Note: the PDK is modified. The flow below ran on ASAP7 with modified .lib files, in which the cells' delays, pin capacitances and power were randomly rescaled. The results are therefore not those of the original ASAP7. The other PDK files (.lef, .gds, wire RC) are unchanged.

[config.mk]
export PLATFORM = asap7
export DESIGN_NAME = vram_bus_initiator
export DESIGN_NICKNAME = d
export VERILOG_FILES = /design/src/rtl/vram_bus_initiator.sv
export SDC_FILE = /design/constraint.sdc
export NUM_CORES = 1
export LEC_CHECK = 0
export BC_NLDM_LIB_FILES = /design/modified/asap7sc7p5t_AO_RVT_FF_nldm_211120.lib /design/modified/asap7sc7p5t_INVBUF_RVT_FF_nldm_220122.lib /design/modified/asap7sc7p5t_OA_RVT_FF_nldm_211120.lib /design/modified/asap7sc7p5t_SIMPLE_RVT_FF_nldm_211120.lib /design/modified/asap7sc7p5t_SEQ_RVT_FF_nldm_220123.lib
export CAP_MARGIN = 10
export CORE_ASPECT_RATIO = 0.6
export CORE_UTILIZATION = 50
export CORNER = BC
export DETAILED_ROUTE_END_ITERATION = 16
export DONT_BUFFER_PORTS = 1
export PLACE_DENSITY = 0.68
export SETUP_SLACK_MARGIN = 15.0
export SLEW_MARGIN = 40
export SYNTH_ARGS = -nofsm -noshare
export SYNTH_HDL_FRONTEND = slang
export SYNTH_SLANG_ARGS = --single-unit
[constraint.sdc]
# times in ps, capacitances in fF
create_clock -name clk -period 480 [get_ports clk]
set_input_delay 72 -clock clk [delete_from_list [all_inputs] [get_ports clk]]
set_output_delay 72 -clock clk [all_outputs]
set_load 1 [all_outputs]
[src/rtl/vram_bus_initiator.sv]
// VRAM byte-bus initiator for the VDP CPU data port: address latch with
// auto-increment, read-ahead buffer, write-through, and a read-return watchdog.
module vram_bus_initiator #(
    parameter int unsigned ADDR_W     = 14,
    parameter int unsigned RD_TIMEOUT = 15
) (
    input  logic              clk,
    input  logic              reset_n,
    input  logic              cmd_valid,
    output logic              cmd_ready,
    input  logic [1:0]        cmd_op,
    input  logic [ADDR_W-1:0] cmd_addr,
    input  logic [7:0]        cmd_wdata,
    output logic [7:0]        rd_data,
    output logic              rd_data_valid,
    output logic              timeout_err,
    output logic [ADDR_W-1:0] bus_address,
    output logic              bus_valid,
    input  logic              bus_ready,
    output logic              bus_write,
    output logic [7:0]        bus_wdata,
    input  logic [7:0]        bus_rdata,
    input  logic              bus_rdata_en
);

    localparam logic [1:0] OP_SET_ADDR_W = 2'b00;
    localparam logic [1:0] OP_SET_ADDR_R = 2'b01;
    localparam logic [1:0] OP_WRITE_DATA = 2'b10;
    localparam logic [7:0] WAIT_LAST     = 8'(RD_TIMEOUT - 1);

    typedef enum logic [1:0] {
        IDLE    = 2'd0,
        REQ     = 2'd1,
        WAIT_RD = 2'd2
    } state_t;

    state_t            state;
    logic [ADDR_W-1:0] addr;
    logic [7:0]        wait_cnt;

    // cmd_ready is registered alongside state so it always equals (state == IDLE).
    always_ff @(posedge clk) begin
        if (!reset_n) begin
            state         <= IDLE;
            addr          <= '0;
            wait_cnt      <= 8'd0;
            cmd_ready     <= 1'b1;
            rd_data       <= 8'h00;
            rd_data_valid <= 1'b0;
            timeout_err   <= 1'b0;
            bus_address   <= '0;
            bus_valid     <= 1'b0;
            bus_write     <= 1'b0;
            bus_wdata     <= 8'h00;
        end else begin
            case (state)
                IDLE: begin
                    if (cmd_valid) begin
                        case (cmd_op)
                            OP_SET_ADDR_W: begin
                                addr <= cmd_addr;
                            end
                            OP_SET_ADDR_R: begin
                                addr          <= cmd_addr;
                                bus_address   <= cmd_addr;
                                bus_write     <= 1'b0;
                                bus_valid     <= 1'b1;
                                rd_data_valid <= 1'b0;
                                cmd_ready     <= 1'b0;
                                state         <= REQ;
                            end
                            OP_WRITE_DATA: begin
                                bus_address   <= addr;
                                bus_write     <= 1'b1;
                                bus_wdata     <= cmd_wdata;
                                bus_valid     <= 1'b1;
                                rd_data       <= cmd_wdata;
                                rd_data_valid <= 1'b1;
                                cmd_ready     <= 1'b0;
                                state         <= REQ;
                            end
                            default: begin
                                // READ_DATA: caller took rd_data this cycle; refill from addr
                                bus_address   <= addr;
                                bus_write     <= 1'b0;
                                bus_valid     <= 1'b1;
                                rd_data_valid <= 1'b0;
                                cmd_ready     <= 1'b0;
                                state         <= REQ;
                            end
                        endcase
                    end
                end
                REQ: begin
                    if (bus_ready) begin
                        bus_valid <= 1'b0;
                        addr      <= addr + ADDR_W'(1);
                        wait_cnt  <= 8'd0;
                        if (bus_write) begin
                            cmd_ready <= 1'b1;
                            state     <= IDLE;
                        end else begin
                            state <= WAIT_RD;
                        end
                    end
                end
                WAIT_RD: begin
                    wait_cnt <= wait_cnt + 8'd1;
                    // A return on the expiry cycle wins over the timeout.
                    if (bus_rdata_en) begin
                        rd_data       <= bus_rdata;
                        rd_data_valid <= 1'b1;
                        cmd_ready     <= 1'b1;
                        state         <= IDLE;
                    end else if (wait_cnt == WAIT_LAST) begin
                        rd_data       <= 8'hFF;
                        rd_data_valid <= 1'b1;
                        timeout_err   <= 1'b1;
                        cmd_ready     <= 1'b1;
                        state         <= IDLE;
                    end
                end
                default: begin
                    bus_valid <= 1'b0;
                    cmd_ready <= 1'b1;
                    state     <= IDLE;
                end
            endcase
        end
    end

endmodule

[asap7_excerpts/config.mk]
# From asap7/config.mk (excerpt)
# A value set with ?= is a default, which the design's own settings replace.
export DONT_USE_CELLS          = *x1p*_ASAP7* *xp*_ASAP7*
export DONT_USE_CELLS          += SDF* ICG*
export MIN_ROUTING_LAYER       ?= M2
export MIN_CLK_ROUTING_LAYER   ?= M4
export MAX_ROUTING_LAYER       ?= M7
[asap7_excerpts/tech.lef]
# From asap7/lef/asap7_tech_1x_201209.lef (excerpt)
LAYER M2
  TYPE ROUTING ;
  DIRECTION HORIZONTAL ;
  WIDTH 0.018 ;
  PITCH 0.045 0.036 ;
END M2
LAYER M3
  TYPE ROUTING ;
  DIRECTION VERTICAL ;
  PITCH 0.036 ;
  WIDTH 0.018 ;
END M3
LAYER M4
  TYPE ROUTING ;
  DIRECTION HORIZONTAL ;
  PITCH 0.048 ;
  WIDTH 0.024 ;
END M4
LAYER M5
  TYPE ROUTING ;
  DIRECTION VERTICAL ;
  PITCH 0.048 ;
  WIDTH 0.024 ;
END M5
LAYER M6
  TYPE ROUTING ;
  DIRECTION HORIZONTAL ;
  PITCH 0.064 ;
  WIDTH 0.032 ;
END M6
LAYER M7
  TYPE ROUTING ;
  DIRECTION VERTICAL ;
  PITCH 0.064 ;
  WIDTH 0.032 ;
  TYPE ROUTING ;
  DIRECTION VERTICAL ;
END M7
# From asap7/lef/asap7sc7p5t_28_R_1x_220121a.lef (excerpt)
SITE asap7sc7p5t
  CLASS CORE ;
  SIZE 0.054 BY 0.270 ;
END asap7sc7p5t
[asap7_excerpts/setRC.tcl]
# From asap7/setRC.tcl (excerpt)
# Resistance in kohm and capacitance in fF, per um of wire. Final timing uses extracted values instead.
set_layer_rc -layer M2 -resistance 4.62311E-02 -capacitance 1.84542E-01
set_layer_rc -layer M3 -resistance 3.63251E-02 -capacitance 1.53955E-01
set_layer_rc -layer M4 -resistance 2.03083E-02 -capacitance 1.89434E-01
set_layer_rc -layer M5 -resistance 1.93005E-02 -capacitance 1.71593E-01
set_layer_rc -layer M6 -resistance 1.18619E-02 -capacitance 1.76146E-01
set_layer_rc -layer M7 -resistance 1.25311E-02 -capacitance 1.47030E-01
set_wire_rc -signal -resistance 3.23151E-02 -capacitance 1.73323E-01
set_wire_rc -clock -resistance 5.13971E-02 -capacitance 1.44549E-01
[asap7_excerpts/modified/cells.lib]
/* Modified .lib (not the original ASAP7 values) */
/* An excerpt, not the whole library; the values are the modified ones that the flow read. It holds,
   for a selection of cell families, the type with the most instances after synthesis of the first
   run. Some cells of the worst setup path after layout of the first run are included. Some of that
   path's arcs have their delay table, with only the index points near the path's slews and loads.
   Where several tables fit an arc's edges, the slowest sets its delay; tables that set no delay on
   this path are left out. The other tables are samples, cut to their first index points. Units and
   nominal conditions, the same in each file, are given once. Everything else is left out. */
/* /design/modified/asap7sc7p5t_AO_RVT_FF_nldm_211120.lib (modified) */
library (asap7sc7p5t_AO_RVT_FF_nldm_211120) {
  delay_model : table_lookup;
  capacitive_load_unit (1,ff);
  leakage_power_unit : "1pW";
  time_unit : "1ps";
  voltage_unit : "1V";
  input_threshold_pct_fall : 50;
  input_threshold_pct_rise : 50;
  nom_voltage : 0.77;
  output_threshold_pct_fall : 50;
  output_threshold_pct_rise : 50;
  slew_lower_threshold_pct_fall : 10;
  slew_lower_threshold_pct_rise : 10;
  slew_upper_threshold_pct_fall : 90;
  slew_upper_threshold_pct_rise : 90;
  lu_table_template (delay_template_7x7_x1) {
    variable_1 : input_net_transition;
    variable_2 : total_output_net_capacitance;
  }
  cell (AO21x1_ASAP7_75t_R) {
    area : 0.08748;
    leakage_power () {
      value : 99.2383;
    }
    pin (Y) {
      direction : output;
      function : "(A1 * A2) + (B)";
      timing () {
        related_pin : "A1";
        timing_sense : positive_unate;
        timing_type : combinational;
        cell_rise (delay_template_7x7_x1) {
          index_1 ("5, 10, 20");
          index_2 ("0.72, 1.44");
          values ( \
            "15.1358, 17.928", \
            "16.2135, 19.0103", \
            "17.9979, 20.8458" \
          );
        }
      }
    }
    pin (A1) {
      direction : input;
      capacitance : 0.725409;
    }
    pin (A2) {
      direction : input;
      capacitance : 0.741982;
    }
    pin (B) {
      direction : input;
      capacitance : 0.742322;
    }
  }
}
/* /design/modified/asap7sc7p5t_INVBUF_RVT_FF_nldm_220122.lib (modified) */
library (asap7sc7p5t_INVBUF_RVT_FF_nldm_211120) {
  lu_table_template (delay_template_7x7_x1) {
    variable_1 : input_net_transition;
    variable_2 : total_output_net_capacitance;
  }
  cell (BUFx2_ASAP7_75t_R) {
    area : 0.0729;
    leakage_power () {
      value : 96.5462;
    }
    pin (Y) {
      direction : output;
      function : "A";
      timing () {
        related_pin : "A";
        timing_sense : positive_unate;
        timing_type : combinational;
        cell_rise (delay_template_7x7_x1) {
          index_1 ("5, 10, 20");
          index_2 ("1.44, 2.88, 5.76");
          values ( \
            "13.8596, 16.3575, 20.7867", \
            "15.525, 18.0165, 22.4483", \
            "18.4763, 20.9522, 25.3729" \
          );
        }
      }
    }
    pin (A) {
      direction : input;
      capacitance : 0.796318;
    }
  }
  cell (INVx1_ASAP7_75t_R) {
    area : 0.04374;
    leakage_power () {
      value : 49.2505;
    }
    pin (Y) {
      direction : output;
      function : "!A";
      timing () {
        related_pin : "A";
        timing_sense : negative_unate;
        timing_type : combinational;
        cell_fall (delay_template_7x7_x1) {
          index_1 ("80, 160");
          index_2 ("2.88, 5.76, 11.52, 23.04");
          values ( \
            "28.8252, 42.7523, 63.642, 96.14", \
            "36.7955, 55.0124, 83.3261, 125.581" \
          );
        }
      }
    }
    pin (A) {
      direction : input;
      capacitance : 0.950365;
    }
  }
}
/* /design/modified/asap7sc7p5t_OA_RVT_FF_nldm_211120.lib (modified) */
library (asap7sc7p5t_OA_RVT_FF_nldm_211120) {
  lu_table_template (delay_template_7x7_x1) {
    variable_1 : input_net_transition;
    variable_2 : total_output_net_capacitance;
  }
  power_lut_template (power_template_7x7_x1) {
    variable_1 : input_transition_time;
    variable_2 : total_output_net_capacitance;
  }
  cell (OA211x2_ASAP7_75t_R) {
    area : 0.11664;
    leakage_power () {
      value : 158.213;
    }
    pin (Y) {
      direction : output;
      function : "(A1 * B * C) + (A2 * B * C)";
      timing () {
        related_pin : "A1";
        timing_sense : positive_unate;
        timing_type : combinational;
        cell_rise (delay_template_7x7_x1) {
          index_1 ("40, 80");
          index_2 ("1.44, 2.88, 5.76");
          values ( \
            "27.1614, 29.9707, 34.6517", \
            "32.9455, 35.7618, 40.4246" \
          );
        }
      }
      internal_power () {
        related_pin : "C";
        when : "(!A1 * A2 * B)";
        rise_power (power_template_7x7_x1) {
          index_1 ("5, 10");
          index_2 ("1.44, 2.88, 5.76");
          values ( \
            "0.316851, 0.325134, 0.337883", \
            "0.313913, 0.321915, 0.334774" \
          );
        }
      }
    }
    pin (A1) {
      direction : input;
      capacitance : 0.735986;
    }
    pin (A2) {
      direction : input;
      capacitance : 0.77577;
    }
    pin (B) {
      direction : input;
      capacitance : 0.594343;
    }
    pin (C) {
      direction : input;
      capacitance : 0.608275;
    }
  }
  cell (OAI21x1_ASAP7_75t_R) {
    area : 0.11664;
    pin (Y) {
      direction : output;
      function : "(!A1 * !A2) + (!B)";
      timing () {
        related_pin : "B";
        timing_sense : negative_unate;
        timing_type : combinational;
        when : "(!A1 * A2)";
        cell_fall (delay_template_7x7_x1) {
          index_1 ("40, 80");
          index_2 ("2.88, 5.76, 11.52, 23.04");
          values ( \
            "18.7764, 26.0146, 37.6634, 59.8534", \
            "23.872, 33.2251, 48.3629, 72.2224" \
          );
        }
      }
    }
    pin (A1) {
      direction : input;
      capacitance : 1.68533;
    }
    pin (A2) {
      direction : input;
      capacitance : 1.46733;
    }
    pin (B) {
      direction : input;
      capacitance : 1.87529;
    }
  }
}
/* /design/modified/asap7sc7p5t_SIMPLE_RVT_FF_nldm_211120.lib (modified) */
library (asap7sc7p5t_SIMPLE_RVT_FF_nldm_250407) {
  lu_table_template (delay_template_7x7) {
    variable_1 : input_net_transition;
    variable_2 : total_output_net_capacitance;
  }
  power_lut_template (power_template_7x7) {
    variable_1 : input_transition_time;
    variable_2 : total_output_net_capacitance;
  }
  cell (AND3x1_ASAP7_75t_R) {
    area : 0.08748;
    cell_leakage_power : 149.599;
    leakage_power () {
      value : 149.599;
    }
    pin (Y) {
      direction : output;
      function : "(A * B * C)";
      timing () {
        related_pin : "A";
        timing_sense : positive_unate;
        timing_type : combinational;
        cell_rise (delay_template_7x7) {
          index_1 ("5, 10");
          index_2 ("0.72, 1.44");
          values ( \
            "14.431, 16.7764", \
            "15.5814, 17.9138" \
          );
        }
      }
    }
    pin (A) {
      direction : input;
      capacitance : 0.712121;
    }
    pin (B) {
      direction : input;
      capacitance : 0.667567;
    }
    pin (C) {
      direction : input;
      capacitance : 0.703505;
    }
  }
  cell (NAND2x1_ASAP7_75t_R) {
    area : 0.08748;
    cell_leakage_power : 174.524;
    leakage_power () {
      value : 174.524;
    }
    pin (Y) {
      direction : output;
      function : "(!A) + (!B)";
      timing () {
        related_pin : "A";
        timing_sense : negative_unate;
        timing_type : combinational;
        cell_rise (delay_template_7x7) {
          index_1 ("40, 80");
          index_2 ("11.52, 23.04, 46.08");
          values ( \
            "36.552, 59.3159, 104.759", \
            "47.088, 69.958, 115.394" \
          );
        }
      }
      timing () {
        related_pin : "B";
        timing_sense : negative_unate;
        timing_type : combinational;
        cell_rise (delay_template_7x7) {
          index_1 ("20, 40, 80, 160");
          index_2 ("5.76, 11.52");
          values ( \
            "18.7638, 30.2246", \
            "23.9149, 35.4397", \
            "32.0352, 45.8016", \
            "43.5196, 61.7084" \
          );
        }
      }
      internal_power () {
        related_pin : "B";
        rise_power (power_template_7x7) {
          index_1 ("5, 10");
          index_2 ("0.72, 1.44");
          values ( \
            "0.183884, 0.201045", \
            "0.167713, 0.182602" \
          );
        }
      }
    }
    pin (A) {
      direction : input;
      capacitance : 1.01424;
    }
    pin (B) {
      direction : input;
      capacitance : 1.01572;
    }
  }
  cell (NOR2x1_ASAP7_75t_R) {
    area : 0.08748;
    cell_leakage_power : 76.149;
    leakage_power () {
      value : 76.149;
    }
    pin (Y) {
      direction : output;
      function : "(!A * !B)";
      timing () {
        related_pin : "A";
        timing_sense : negative_unate;
        timing_type : combinational;
        cell_rise (delay_template_7x7) {
          index_1 ("5, 10, 20");
          index_2 ("0.72, 1.44");
          values ( \
            "7.07036, 9.03887", \
            "8.34035, 10.3717", \
            "9.97651, 12.3984" \
          );
        }
      }
    }
    pin (A) {
      direction : input;
      capacitance : 1.06765;
    }
    pin (B) {
      direction : input;
      capacitance : 1.08211;
    }
  }
  cell (OR3x1_ASAP7_75t_R) {
    area : 0.08748;
    cell_leakage_power : 140.517;
    leakage_power () {
      value : 140.517;
    }
    pin (Y) {
      direction : output;
      function : "(A) + (B) + (C)";
      timing () {
        related_pin : "A";
        timing_sense : positive_unate;
        timing_type : combinational;
        cell_rise (delay_template_7x7) {
          index_1 ("5, 10, 20");
          index_2 ("0.72, 1.44");
          values ( \
            "7.28944, 8.80825", \
            "8.31631, 9.83704", \
            "9.71893, 11.2616" \
          );
        }
      }
    }
    pin (A) {
      direction : input;
      capacitance : 0.908636;
    }
    pin (B) {
      direction : input;
      capacitance : 0.85233;
    }
    pin (C) {
      direction : input;
      capacitance : 0.898313;
    }
  }
  cell (XOR2x2_ASAP7_75t_R) {
    area : 0.16038;
    cell_leakage_power : 276.01;
    leakage_power () {
      value : 276.01;
    }
    pin (Y) {
      direction : output;
      function : "(A * !B) + (!A * B)";
      timing () {
        related_pin : "A";
        timing_sense : non_unate;
        timing_type : combinational;
        cell_rise (delay_template_7x7) {
          index_1 ("5, 10, 20");
          index_2 ("1.44, 2.88");
          values ( \
            "18.542, 20.6172", \
            "19.7198, 21.7983", \
            "21.7682, 23.8484" \
          );
        }
      }
    }
    pin (A) {
      direction : input;
      capacitance : 1.28462;
    }
    pin (B) {
      direction : input;
      capacitance : 1.39544;
    }
  }
}
/* /design/modified/asap7sc7p5t_SEQ_RVT_FF_nldm_220123.lib (modified) */
library (asap7sc7p5t_SEQ_RVT_FF_nldm_220123) {
  lu_table_template (delay_template_7x7) {
    variable_1 : input_net_transition;
    variable_2 : total_output_net_capacitance;
  }
  power_lut_template (passive_power_template_7x1) {
    variable_1 : input_transition_time;
  }
  cell (DFFHQNx1_ASAP7_75t_R) {
    area : 0.2916;
    leakage_power () {
      value : 354.14;
    }
    pin (QN) {
      direction : output;
      function : "IQN";
      timing () {
        related_pin : "CLK";
        timing_sense : non_unate;
        timing_type : rising_edge;
        cell_rise (delay_template_7x7) {
          index_1 ("20, 40");
          index_2 ("5.76, 11.52, 23.04");
          values ( \
            "60.8098, 78.2029, 111.344", \
            "64.8525, 82.2454, 115.391" \
          );
        }
      }
    }
    pin (CLK) {
      direction : input;
      capacitance : 0.736034;
      internal_power () {
        when : "(!D * !QN)";
        fall_power (passive_power_template_7x1) {
          index_1 ("5, 10, 20");
          values ( \
            "0.875926, 0.868855, 0.862562" \
          );
        }
      }
    }
    pin (D) {
      direction : input;
      capacitance : 0.876103;
    }
    ff (IQN,IQNN) {
      clocked_on : "CLK";
      next_state : "!D";
    }
  }
}
(results with the modified .lib)
== Word level (Yosys, flattened, before mapping) ==
Index checks and enable logic that the tools add are counted.
Storage, ports and cells
  register bits after elaboration: 59
  input bits: 37
  output and inout bits: 35
  logic and storage cells: 77
Cells by class
  $add $sub $neg: 2
  equal/unequal tests: 12
  muxes and demuxes: 33
  bitwise logic cells: 3
  reduce and logical (&&, ||, !) cells: 16
Operator list (number)
  $pmux W14 S2: 2
  $mux W14: 3
  $mux W8: 5
  $pmux W8 S2: 2
  $reduce_and A4 Y1: 5
  $add A14 B1 Y14 const B: 1
  $mux W2: 6
  $mux W1: 10
  $ne A2 B2 Y1 const B: 5
  $reduce_and A3 Y1: 3
  $add A8 B1 Y8 const B: 1
  $eq A8 B4 Y1 const B: 1
  $pmux W1 S3: 2
  $pmux W2 S3: 1
  $reduce_bool A2 Y1: 3
  $reduce_and A5 Y1: 1
  $eq A2 B1 Y1 const B: 2
  $eq A2 B2 Y1 const B: 2
  $logic_not A2 Y1: 2
  $pmux W1 S2: 2
  $ne A3 B3 Y1 const B: 1
  $not A1 Y1: 3
  $ne A2 B1 Y1 const B: 1
  $reduce_and A2 Y1: 1
  $reduce_or A2 Y1: 1

== Depth between registers and ports, before layout ==
Gate-level depths: netlist of the first run.
  depth in word-level cells: 5
  mapped depth: 7
  mapped depth without buffers: 5

== Worst setup path after synthesis of the first run ==
Ideal clock, no wire load.
  kind: input -> register
  start: input port cmd_op[1]
  end: register addr[7]
  library setup time: 16.7 ps
  arrival time: 204.9 ps
  data required time: 463.3 ps
  slack: 258.4 ps
  cell stages on the path: 6
  path buffers: 1
  cell sequence: INVx1 > AND4x2 > AOI21x1 > BUFx6f > OAI21x1 > AND4x2
Between the ends
  word-level cells in the longest chain between the ends: 4
  elaborated cells between the ends (all ways): 5
  those cells by class: eq/ne: 2; reduce/logical: 3
Ends and longest elaborated chain
  start, declared: line 11  | input logic [1:0] cmd_op,
  $eq A2 B1 Y1 or $logic_not A2 Y1 (tied branches): line 59  | case (cmd_op)
  $reduce_or A2 Y1 (no source line) *
  $ne A2 B2 Y1 (no source line) *
  $reduce_and A4 Y1 (no source line) *
  end signal, assigned: line 61  | addr <= cmd_addr;
  end signal, assigned: line 64  | addr <= cmd_addr;
  end signal, assigned: line 97  | addr <= addr + ADDR_W'(1);
  end, declared: line 38  | logic [ADDR_W-1:0] addr;
Every way passes the cells marked *; elsewhere a longest branch is shown, timed or not.
A chain may end at the register's enable or synchronous reset.

== Worst setup path in the final report of the first run ==
  start: register state[1]
  end: register rd_data[3]
Between the ends
  word-level cells in the longest chain between the ends: 3
  elaborated cells between the ends (all ways): 8
  those cells by class: eq/ne: 4; mux: 1; reduce/logical: 3
Ends and longest elaborated chain
  start, declared: line 37  | state_t state;
  start signal, assigned: line 44  | state <= IDLE;
  start signal, assigned: line 70  | state <= REQ;
  start signal, assigned: line 80  | state <= REQ;
  $eq A2 B2 Y1 or $logic_not A2 Y1 (tied branches): line 56  | case (state)
  $ne A3 B3 Y1 (no source line), or another cell as far along
  $reduce_and A4 Y1 (no source line)
  end signal, assigned: line 77  | rd_data <= cmd_wdata;
  end signal, assigned: line 111  | rd_data <= bus_rdata;
  end, declared: line 14  | output logic [7:0] rd_data,
Several ways; a longest one is shown, not always the timed one.

== Cells and area after synthesis of the first run, for the excerpt's cell types ==
Instances and area
  DFFHQNx1: number 59, total area 17.204 um^2
  INVx1: number 59, total area 2.581 um^2
  OA211x2: number 39, total area 4.549 um^2
  NAND2x1: number 33, total area 2.887 um^2
  AO21x1: number 30, total area 2.624 um^2
  BUFx2: number 16, total area 1.166 um^2
  OR3x1: number 13, total area 1.137 um^2
  AND3x1: number 11, total area 0.962 um^2
  OAI21x1: number 9, total area 1.050 um^2
  NOR2x1: number 7, total area 0.612 um^2
  XOR2x2: number 1, total area 0.160 um^2
  types not in the excerpt (19): number 99, total area 11.708 um^2
  all cells: number 376, total area 46.641 um^2

== Cell delays on the worst setup path of the routed design of the first run ==
Loads are pin plus wire capacitance. Wire resistance can move a delay away from a plain table lookup.
Launch
  kind: register -> register
  clock arrival at the launching flip-flop: 54.2 ps
Arcs
  DFFHQNx1: timing arc CLK -> QN, edges rise -> rise, wire delay to the input 0.0 ps, input slew 20.5 ps, fanout 13, load 12.55 fF, arc delay 80.8 ps, output arrival 135.0 ps
  INVx1: timing arc A -> Y, edges rise -> fall, wire delay to the input 0.8 ps, input slew 91.1 ps, fanout 6, load 6.17 fF, arc delay 45.8 ps, output arrival 181.7 ps
  NAND2x1: timing arc A -> Y, edges fall -> rise, wire delay to the input 0.3 ps, input slew 60.5 ps, fanout 11, load 11.73 fF, arc delay 41.8 ps, output arrival 223.8 ps
  OAI21x1: timing arc B -> Y, edges rise -> fall, wire delay to the input 1.0 ps, input slew 63.7 ps, fanout 9, load 8.33 fF, arc delay 35.9 ps, output arrival 260.7 ps
  NAND2x1: timing arc B -> Y, edges fall -> rise, wire delay to the input 1.1 ps, input slew 52.0 ps, fanout 9, load 8.81 fF, arc delay 32.5 ps, output arrival 294.3 ps
  OA211x2: timing arc A1 -> Y, edges rise -> rise, wire delay to the input 0.8 ps, input slew 47.8 ps, fanout 1, load 0.90 fF, arc delay 27.2 ps, output arrival 322.3 ps
At the end point
  arrival time: 322.4 ps
  data required time: 525.4 ps
  slack: 203.0 ps

(results with the modified .lib)
==> results of run 1 <==
-- synthesized netlist by cell type, drive strengths merged --
cell / count
AO21: 30
AND3: 11
BUF: 22
AO32: 2
OR4: 5
NAND2: 33
XOR2: 1
AND4: 5
DFFHQN: 59
AO22: 2
INV: 60
OR2: 5
OA22: 1
OA21: 32
OA211: 39
NOR2: 7
AO221: 1
NOR3: 2
AND2: 8
AOI21: 10
AOI211: 15
OR3: 13
AND5: 1
OR5: 3
OAI21: 9
-- power groups by stage --
stage	clock [mW]	combinational, mW	sequential, mW
finish	0.186	0.121	0.278
global placement	0	0.119	0.286
detailed placement	0	0.121	0.286
CTS	0.187	0.121	0.278
floorplan	0	0.122	0.283
global route	0.193	0.126	0.279
-- layout make-up --
cell class	instances	share of cell area, %
timing repair buffer	2	0.482
sequential	59	35.6
clock buffer	16	3.80
multi-input combinational	235	51.4
inverter	60	5.52
tap	54	3.25
-- metrics by stage --
| stage | total power [mW] | worst slack (ps) |
|---|---|---|
| after floorplan | 0.405 | 258 |
| after global placement | 0.405 | 195 |
| after detailed placement | 0.407 | 206 |
| after CTS | 0.586 | 206 |
| after global routing | 0.598 | 195 |
| final | 0.584 | 203 |
-- routing by layer --
metal | wire length, um | GRT usage (%) | part of all wire (%) | up-vias
M4 | 101 | 4.29 | 11 | 61
M5 | 51 | 3.49 | 5.5 | 0
M2 | 419 | 21.7 | 45 | 1758
M1 | - | - | - | 1293
M3 | 361 | 13.6 | 39 | 219
M6 | 0 | 0 | 0 | 0
M7 | 0 | 0 | 0 | -
-- cell families after synthesis --
logic type / share of synthesized area, %
AO/OA/AOI/OAI: 34.4
XOR/XNOR: 0.344
flip-flops: 36.9
buffers and inverters: 9.82
AND/OR/NAND/NOR: 18.5
-- cell usage in the layout, fill, tap and decap left out --
cell type and n:
OA21x2 32, OR3x1 13, AND3x1 11, DFFHQNx1 59
NAND2x1 33, OA211x2 39, INVx2 1, AOI21x1 10
AND5x1 1, AO32x1 2, AO221x1 1, AO22x1 2
AOI211x1 15, OR2x2 5, OAI21x1 9, AND2x2 7
XOR2x2 1, NOR2x1 7, BUFx12 2, AND4x2 2
AND4x1 3, NOR3x1 2, AO21x1 30, BUFx2 3
BUFx4 9, INVx3 1, AND2x4 1, OA22x2 1
INVx1 58, OR4x1 5, BUFx4f 4, OR5x1 3
-- sequential cells by signal (all words and copies together) (netlist names) --
| name | cells |
|---|---|
| addr | 14 |
| bus_address | 14 |
| bus_valid | 1 |
| bus_wdata | 8 |
| bus_write | 1 |
| cmd_ready | 1 |
| rd_data | 8 |
| rd_data_valid | 1 |
| state | 2 |
| timeout_err | 1 |
| wait_cnt | 8 |
-- final timing paths --
path / start / end / slack, ps / depth (start not counted)
max: state[1]$_SDFFE_PN0P_ / rd_data[3]$_SDFFE_PN0P_ / 203 / 5
min: reset_n / addr[7]$_SDFFE_PN0P_ / 20 / 1
max reg2reg: state[1]$_SDFFE_PN0P_ / rd_data[3]$_SDFFE_PN0P_ / 203 / 5
min reg2reg: bus_address[13]$_SDFFE_PN0P_ / bus_address[13]$_SDFFE_PN0P_ / 49 / 1
-- worst max-delay path, cell delays in order, from the launching register on --
cell	delay, ps
DFFHQNx1	81
INVx1	46
NAND2x1	42
OAI21x1	36
NAND2x1	33
OA211x2	27
==> impl_metrics.py, run 1 <==
metrics = {
    "status": {
        "outcome": "complete, no violations",
    },
    "power_and_ir_drop": {
        "power.density_nw_per_um2": 12100,
        "clkPwrFrac_pct": 31.8,
        "p_int_uw": 409,
        "p_sw_share_pct": 29.9,
        "power_frac_comb_pct": 20.7,
        "p_leak_nw": 53.1,
        "seqPwrFrac_pct": 47.5,
        "peakVddDrop_mv": 2.42,
        "p_switching_uw": 175,
    },
    "global_route": {
        "grt_pass1_wl_um": 1490,
        "grt_use_total_pct": 8.71,
        "grt_max_degree": 44,
        "overflow": 0,
        "grt_pass1_vias": 3020,
    },
    "logic_synthesis": {
        "synth.area.top_cells": "DFFHQNx1, OA211x2, OA21x2",
        "synth_top_area_share_pct": 36.9,
        "synth.yosys.warnings": 1,
        "syn_inst": 376,
        "seq_area_frac_synth_pct": 36.9,
        "syn_avg_cell_area_um2": 0.124,
        "yosysTopAreaCell": "DFFHQNx1",
        "synth_cell_types": 30,
        "synth_area_um2": 46.6,
        "synth_seq_cells": 59,
        "syn_nets": 413,
    },
    "floorplan": {
        "start_util_pct": 51.5,
        "die_w_um": 14.5,
        "fp-row-count": 27,
        "core_um2": 90.5,
        "dieHeight_um": 9.48,
        "ioPinCount": 72,
        "dieArea_um2": 137,
    },
    "placed_design": {
        "dp_cells": 410,
        "numPortBuffers": 0,
        "globalplace.congestion": 0.541,
        "postPlaceCellArea_um2": 46.5,
        "place_hpwl_um": 655,
    },
    "clock_network": {
        "post_cts_resized": 0,
        "ctsLongestPathBuffers": 2,
        "cts_tree": "built",
        "clockRootBuffer": "BUFx4",
        "postCtsSetupBuffers": 0,
        "htree_levels": 3,
        "insertion_delay_ps": 54,
        "hold_buffers": 0,
        "clk_pin_slew_ps": 21,
        "cts_inserted_buffers": 9,
        "cts_sinks": 59,
    },
    "sta": {
        "skew_ps": 3.57,
        "min_period_ps": 277,
        "slew_viol_final": 0,
        "fmax_ghz": 3.61,
        "setup_violations": 0,
        "finalHoldViolCount": 0,
        "hold-worst-slack_ps": 19.7,
        "slew_headroom_pct": 60.9,
        "rsz0062_at_grt": "no",
        "tns_ps": 0,
        "tightest_slew_ps": 125,
        "finalCritPeriodShare_pct": 57.7,
    },
    "critical_path": {
        "required_ps": 525,
        "crit_type": "flop to flop",
        "cp-start-kind": "flop",
        "critical_path.max_fanout": 13,
        "worst_setup_path_end_kind": "flop",
        "arrival_ps": 322,
    },
    "final_layout": {
        "multi_input_area_um2": 24.9,
        "n_antenna_cell": 0,
        "syn_to_final_growth_pct": 3.72,
        "layout-drive-gt1-share_pct": 29.0,
        "post-route-util_pct": 53.4,
        "finalNetCount": 404,
        "fill_cells": 494,
        "seq_area_um2": 17.2,
        "layoutNonFillerInstCount": 426,
        "fin_area_um2": 48.4,
    },
    "routing": {
        "ant_nets": 0,
        "drt-total-wl_um": 934,
        "drt-initial-drc-count": 111,
        "first_pass_iters": 4,
        "vias": 3331,
        "post-route-drc-count": 0,
        "vias_per_cell": 7.82,
        "drt-wirelength-per-cell_um": 2.19,
    },
    "min_path": {
        "hold_class": "input port to flop",
    },
    "run": {
        "cap_viol_max_count": 0,
    },
}
Power figures use the tool's default switching activity.
==> run 2: changes to the inputs <==
--- a/config.mk
+++ b/config.mk
@@ -5,6 +5,7 @@
 export SDC_FILE = /design/constraint.sdc
 export NUM_CORES = 1
 export LEC_CHECK = 0
+export ABC_AREA = 1
 export BC_NLDM_LIB_FILES = /design/modified/asap7sc7p5t_AO_RVT_FF_nldm_211120.lib /design/modified/asap7sc7p5t_INVBUF_RVT_FF_nldm_220122.lib /design/modified/asap7sc7p5t_OA_RVT_FF_nldm_211120.lib /design/modified/asap7sc7p5t_SIMPLE_RVT_FF_nldm_211120.lib /design/modified/asap7sc7p5t_SEQ_RVT_FF_nldm_220123.lib
 export CAP_MARGIN = 10
 export CORE_ASPECT_RATIO = 0.6
@@ -12,7 +13,7 @@
 export CORNER = BC
 export DETAILED_ROUTE_END_ITERATION = 16
 export DONT_BUFFER_PORTS = 1
-export PLACE_DENSITY = 0.68
+export PLACE_DENSITY = 0.7
 export SETUP_SLACK_MARGIN = 15.0
 export SLEW_MARGIN = 40
 export SYNTH_ARGS = -nofsm -noshare
==> constraint.sdc (replaced) <==
# times in ps, capacitances in fF
create_clock -name clk -period 230 [get_ports clk]
set_input_delay 34.5 -clock clk [delete_from_list [all_inputs] [get_ports clk]]
set_output_delay 34.5 -clock clk [all_outputs]
set_load 1 [all_outputs]
(results with the modified .lib)
==> impl_metrics.py, run 2 <==
metrics = {
    "routing": {
        "drt-initial-drc-count": 86,
        "m2_length_um": 525,
        "wl_m3_um": 405,
        "post-route-drc-count": 0,
        "drt-wirelength-per-cell_um": 1.93,
        "wl_m4_um": 128,
        "ant_nets": 0,
        "vias_per_cell": 6.68,
        "first_pass_iters": 3,
        "vias": 3876,
        "drt-total-wl_um": 1120,
    },
    "critical_path": {
        "cp-start-kind": "flop",
        "arrival_ps": 264,
        "required_ps": 276,
        "crit_type": "flop to flop",
        "path_buf_inv": 1,
        "cpPeakStageDelay_ps": 66,
        "r2r_slack_ps": 11,
        "cp_slowest_cell": "DFFHQNx1",
        "worst_setup_path_end_kind": "flop",
        "critical_path.max_fanout": 18,
        "worstPathCellList": "INVx1 > NAND2x1 > NOR2x1 > AO21x1 > NAND3x1 > NAND2x1 > NOR2x2",
        "crit_top_cell": "NAND2x1",
        "critPathTopFamily": "simple AND/OR/NAND/NOR gates",
    },
    "global_route": {
        "grt_use_total_pct": 8.92,
        "overflow": 0,
        "grt_pass1_vias": 3499,
        "grt_max_degree": 40,
        "grt_pass1_wl_um": 1740,
    },
    "sta": {
        "min_period_ps": 219,
        "tightest_slew_ps": 161,
        "tns_ps": 0,
        "rsz0062_at_grt": "yes",
        "skew_ps": 3.48,
        "finalCritPeriodShare_pct": 95.0,
        "setup_violations": 0,
        "finalHoldViolCount": 0,
        "slew_viol_final": 0,
        "fmax_ghz": 4.58,
        "slew_headroom_pct": 49.7,
    },
    "floorplan": {
        "fp-row-count": 29,
        "dieHeight_um": 10.1,
        "core_um2": 106,
        "dieArea_um2": 158,
        "die_w_um": 15.6,
        "start_util_pct": 52.3,
        "ioPinCount": 72,
    },
    "final_layout": {
        "layoutNonFillerInstCount": 580,
        "final_common_cell": "NAND2x1",
        "fin_area_um2": 60.1,
        "post-route-util_pct": 56.9,
        "reg.largest.list": "addr: 14 flops, bus_address: 14 flops",
        "n_antenna_cell": 0,
        "finalNetCount": 555,
        "layout-drive-gt1-share_pct": 27.4,
        "fill_cells": 566,
        "layout_common_cells": "NAND2x1, INVx1, DFFHQNx1",
        "syn_to_final_growth_pct": 8.81,
    },
    "clock_network": {
        "cts_tree": "built",
        "postCtsSetupBuffers": 0,
        "cts_inserted_buffers": 9,
        "insertion_delay_ps": 55,
        "clk_pin_slew_ps": 21,
        "clockRootBuffer": "BUFx4",
        "htree_levels": 3,
        "ctsLongestPathBuffers": 2,
        "cts_sinks": 59,
    },
    "logic_synthesis": {
        "async_reset_ff_share_pct": 0,
        "synth.area.top_cells": "DFFHQNx1, NAND2x1, INVx1",
        "syn_inst": 482,
        "synth_seq_cells": 59,
        "ys.flop_type": "DFFHQNx1",
        "synth_top_area_share_pct": 31.1,
        "synth_area_um2": 55.2,
        "synth.yosys.warnings": 1,
        "syn_avg_cell_area_um2": 0.115,
        "synth_cell_types": 34,
        "seq_area_frac_synth_pct": 31.1,
        "yosysTopAreaCell": "DFFHQNx1",
        "yosysMostFrequentCell": "NAND2x1",
        "ys_top_cells_by_count": "NAND2x1, INVx1, DFFHQNx1",
        "syn_nets": 519,
    },
    "power_and_ir_drop": {
        "power.density_nw_per_um2": 22200,
        "p_total_mw": 1.33,
        "p_leak_nw": 71.8,
        "peakVddDrop_mv": 5.08,
    },
    "placed_design": {
        "postPlaceCellArea_um2": 55.4,
        "globalplace.congestion": 0.547,
        "numPortBuffers": 0,
        "place_hpwl_um": 839,
        "dp_cells": 527,
    },
    "min_path": {
        "hold_class": "input port to flop",
    },
    "run": {
        "cap_viol_max_count": 0,
    },
    "status": {
        "outcome": "complete, no violations",
    },
}
==> run 2: cell types whose count changed after synthesis, moves of 6 or more <==
| cell | previous run | this run |
|---|---|---|
| INVx1 | 59 | 85 |
| OA211x2 | 39 | 12 |
| NAND2x1 | 33 | 103 |
| BUFx2 | 16 | 6 |
| NOR2x2 | 0 | 13 |
| AOI211x1 | 15 | 1 |
| NAND3x1 | 0 | 9 |
| AND2x2 | 7 | 20 |
| OA21x2 | 32 | 19 |
| NOR2x1 | 7 | 35 |
| AOI21x1 | 10 | 29 |
| BUFx3 | 2 | 8 |
| OR3x1 | 13 | 1 |
==> run 2: worst paths after layout <==
check / cells past startpoint / end / startpoint
worst min-delay path: 6 / rd_data_valid$_SDFFE_PN0P_ / cmd_op[1]
worst max register to register: 7 / addr[12]$_SDFFE_PN0P_ / state[0]$_SDFFE_PN0P_
worst min register to register: 3 / cmd_ready$_SDFFE_PN1P_ / cmd_ready$_SDFFE_PN1P_
worst max-delay path: 7 / addr[12]$_SDFFE_PN0P_ / state[0]$_SDFFE_PN0P_
==> run 2: report_power, final <==
part           leakage, nW  internal (mW)  switching, mW
clock network         1.81          0.211          0.200
logic                 47.3          0.137          0.212
registers             22.6          0.532         0.0395
==> run 2: layout make-up <==
type,instances,area (um^2),area share [%]
multi-input combinational,311,31.5,52.4
sequential,59,17.2,28.6
inverter,90,4.10,6.82
timing repair buffer,47,3.67,6.11
clock buffer,13,1.74,2.89
tap,58,1.69,2.81
clock inverter,2,0.175,0.291
==> run 2: cells by family after synthesis <==
family / Yosys count / share of synthesized area, %
xor gates and xnor gates: 2 / 0.581
AOI/OAI and AO/OA: 102 / 19.5
and+or+nand+nor: 207 / 37.0
buffers and inverters: 112 / 11.8
DFF: 59 / 31.1
==> run 2: timing repair <==
action	4_1_cts	5_1_grt
resized for setup	0	1
hold buffers	34	4
endpoints found under the hold margin	53	5
setup endpoints to repair	0	11
==> run 2: per-stage QoR <==
step                      hold slack [ps]  setup slack (ps)
after floorplan                      42.5              34.9
after global placement               32.0              24.9
after detailed placement             32.9              21.3
after CTS                           0.368              16.9
after global routing                0.202              11.5
final                                2.74              11.5
==> run 2: worst min-delay path: cells and delay by family <==
kind             cells  cell delay, ps
AND/OR/NAND/NOR      6              35
==> run 2: metal layers <==
metal  vias to the layer above  track usage [%]  share of wire (%)
M1                        1562                -                  -
M2                        2017             23.9                 47
M3                         242             13.1                 36
M4                          55             3.83                 11
M5                           0             3.19                5.5
M6                           0                0                  0
M7                           -                0                  0
==> run 3: changes to the inputs <==
--- a/config.mk
+++ b/config.mk
@@ -9,12 +9,12 @@
 export BC_NLDM_LIB_FILES = /design/modified/asap7sc7p5t_AO_RVT_FF_nldm_211120.lib /design/modified/asap7sc7p5t_INVBUF_RVT_FF_nldm_220122.lib /design/modified/asap7sc7p5t_OA_RVT_FF_nldm_211120.lib /design/modified/asap7sc7p5t_SIMPLE_RVT_FF_nldm_211120.lib /design/modified/asap7sc7p5t_SEQ_RVT_FF_nldm_220123.lib
 export CAP_MARGIN = 10
 export CORE_ASPECT_RATIO = 0.6
-export CORE_UTILIZATION = 50
+export CORE_UTILIZATION = 55
 export CORNER = BC
 export DETAILED_ROUTE_END_ITERATION = 16
 export DONT_BUFFER_PORTS = 1
-export PLACE_DENSITY = 0.7
-export SETUP_SLACK_MARGIN = 15.0
+export PLACE_DENSITY = 0.73
+export SETUP_SLACK_MARGIN = 5.0
 export SLEW_MARGIN = 40
 export SYNTH_ARGS = -nofsm -noshare
 export SYNTH_HDL_FRONTEND = slang
==> constraint.sdc (replaced) <==
# times in ps, capacitances in fF
create_clock -name clk -period 210 [get_ports clk]
set_input_delay 31.5 -clock clk [delete_from_list [all_inputs] [get_ports clk]]
set_output_delay 31.5 -clock clk [all_outputs]
set_load 1 [all_outputs]
(results with the modified .lib)
==> impl_metrics.py, run 3 (synthesis results as in run 2) <==
metrics = {
    "status": {
        "outcome": "complete, no violations",
    },
    "floorplan": {
        "start_util_pct": 56.6,
        "die_w_um": 14.9,
        "fp-row-count": 28,
        "ioPinCount": 72,
        "dieHeight_um": 9.76,
        "core_um2": 97.6,
        "dieArea_um2": 146,
    },
    "clock_network": {
        "insertion_delay_ps": 55,
        "cts_inserted_buffers": 9,
        "cts_tree": "built",
        "ctsLongestPathBuffers": 2,
        "clockRootBuffer": "BUFx4",
        "cts_sinks": 59,
        "clk_pin_slew_ps": 20,
        "postCtsSetupBuffers": 0,
        "htree_levels": 3,
    },
    "routing": {
        "first_pass_iters": 3,
        "post-route-drc-count": 0,
        "ant_nets": 0,
        "drt-wirelength-per-cell_um": 1.83,
        "vias_per_cell": 6.77,
        "routed.top_layer": "M5",
        "drt-total-wl_um": 1060,
        "wl_m3_um": 413,
        "wl_m4_um": 129,
        "vias": 3936,
        "drt-initial-drc-count": 108,
        "m2_length_um": 469,
    },
    "critical_path": {
        "required_ps": 250,
        "cp_slowest_cell": "DFFHQNx2",
        "worst_setup_path_end_kind": "flop",
        "arrival_ps": 237,
        "critPathTopFamily": "flip-flops",
        "path_buf_inv": 2,
        "cpPeakStageDelay_ps": 63,
        "crit_top_cell": "NAND2x1",
        "crit_type": "flop to flop",
        "critical_path.max_fanout": 12,
        "worstPathCellList": "INVx1 > NAND2x1 > BUFx3 > AND2x2 > NOR2x1 > NAND2x1 > AOI21x1",
        "cp-start-kind": "flop",
    },
    "placed_design": {
        "dp_worst_setup_slack_ps": 8.04,
        "globalplace.congestion": 0.552,
        "postPlaceCellArea_um2": 55.7,
        "numPortBuffers": 0,
        "place_hpwl_um": 792,
    },
    "final_layout": {
        "final_common_cell": "NAND2x1",
        "fin_area_um2": 60.2,
        "reg.largest.list": "addr: 14 flops, bus_address: 14 flops",
        "syn_to_final_growth_pct": 8.92,
        "n_antenna_cell": 0,
        "layout_common_cells": "NAND2x1, INVx1, DFFHQNx1",
        "finalNetCount": 557,
        "layout-drive-gt1-share_pct": 28.0,
        "fill_cells": 546,
    },
    "sta": {
        "skew_ps": 3.93,
        "hold-worst-slack_ps": 1.65,
        "tns_ps": 0,
        "rsz0062_at_grt": "no",
        "fmax_ghz": 5.07,
        "min_period_ps": 197,
        "slew_headroom_pct": 66.5,
        "fin_ws_ps": 12.6,
        "tightest_slew_ps": 107,
        "finalCritPeriodShare_pct": 94.0,
        "setup_violations": 0,
        "slew_viol_final": 0,
        "finalHoldViolCount": 0,
    },
    "run": {
        "cap_viol_max_count": 0,
    },
    "global_route": {
        "grt_pass1_vias": 3557,
        "grt_use_total_pct": 9.07,
        "overflow": 0,
        "grt_pass1_wl_um": 1690,
        "grt_max_degree": 41,
    },
    "power_and_ir_drop": {
        "power.density_nw_per_um2": 23800,
        "peakVddDrop_mv": 4.78,
        "p_leak_nw": 72.1,
        "p_total_mw": 1.43,
    },
    "min_path": {
        "hold_class": "input port to flop",
    },
}
## run 3: cell count changes in the layout (fill, tap and decap cells not counted), moves of 2 or more
| cell | before | now |
|---|---|---|
| BUFx3 | 7 | 12 |
| INVx3 | 2 | 5 |
| INVx4 | 4 | 2 |
| BUFx2 | 38 | 36 |
## run 3: layout make-up
cell class | instances | area (um^2) | area share (%)
repair buffers | 49 | 3.89 | 6.47
inverters | 90 | 4.10 | 6.81
multi-input cells | 311 | 31.5 | 52.4
clock buffers | 13 | 1.57 | 2.62
well taps | 56 | 1.63 | 2.71
flip-flops and latches | 59 | 17.2 | 28.6
clock inverters | 3 | 0.219 | 0.363
## run 3: per-layer routing
| metal | up-vias | track usage, % |
|---|---|---|
| M1 | 1566 | - |
| M2 | 2063 | 23.7 |
| M3 | 247 | 13.9 |
| M4 | 60 | 4.01 |
| M5 | 0 | 3.24 |
| M6 | 0 | 0 |
| M7 | - | 0 |
## run 3: worst min-delay path: cells and delay by family
kind          cells  cell delay [ps]
simple gates      3               25
buf+inv           1               13
## run 3: what timing repair did
action,4_1_cts,5_1_grt
hold endpoints to repair,55,1
hold buffers,35,1
setup endpoints to repair,0,15
gates resized for setup,0,3
## run 3: through the flow
step	instances	util [%]
detailed placement	529	57.1
CTS	580	61.6
global route	581	61.7
global placement	529	57.1
floorplan	482	-
finish	581	61.7
## run 3: report_power, final
part | leakage [nW] | internal, mW | switching (mW)
combinational | 47.8 | 0.152 | 0.232
clock | 1.63 | 0.205 | 0.215
sequential | 22.7 | 0.583 | 0.0426
total | 72.1 | 0.941 | 0.489
## run 3: worst paths after layout
check,from,endpoint,slack [ps],cells after the start
max,state[0]$_SDFFE_PN0P_,addr[8]$_SDFFE_PN0P_,13,7
min,cmd_addr[9],addr[9]$_SDFFE_PN0P_,2,4
max reg2reg,state[0]$_SDFFE_PN0P_,addr[8]$_SDFFE_PN0P_,13,7
min reg2reg,wait_cnt[5]$_SDFFE_PN0P_,wait_cnt[7]$_SDFFE_PN0P_,44,2
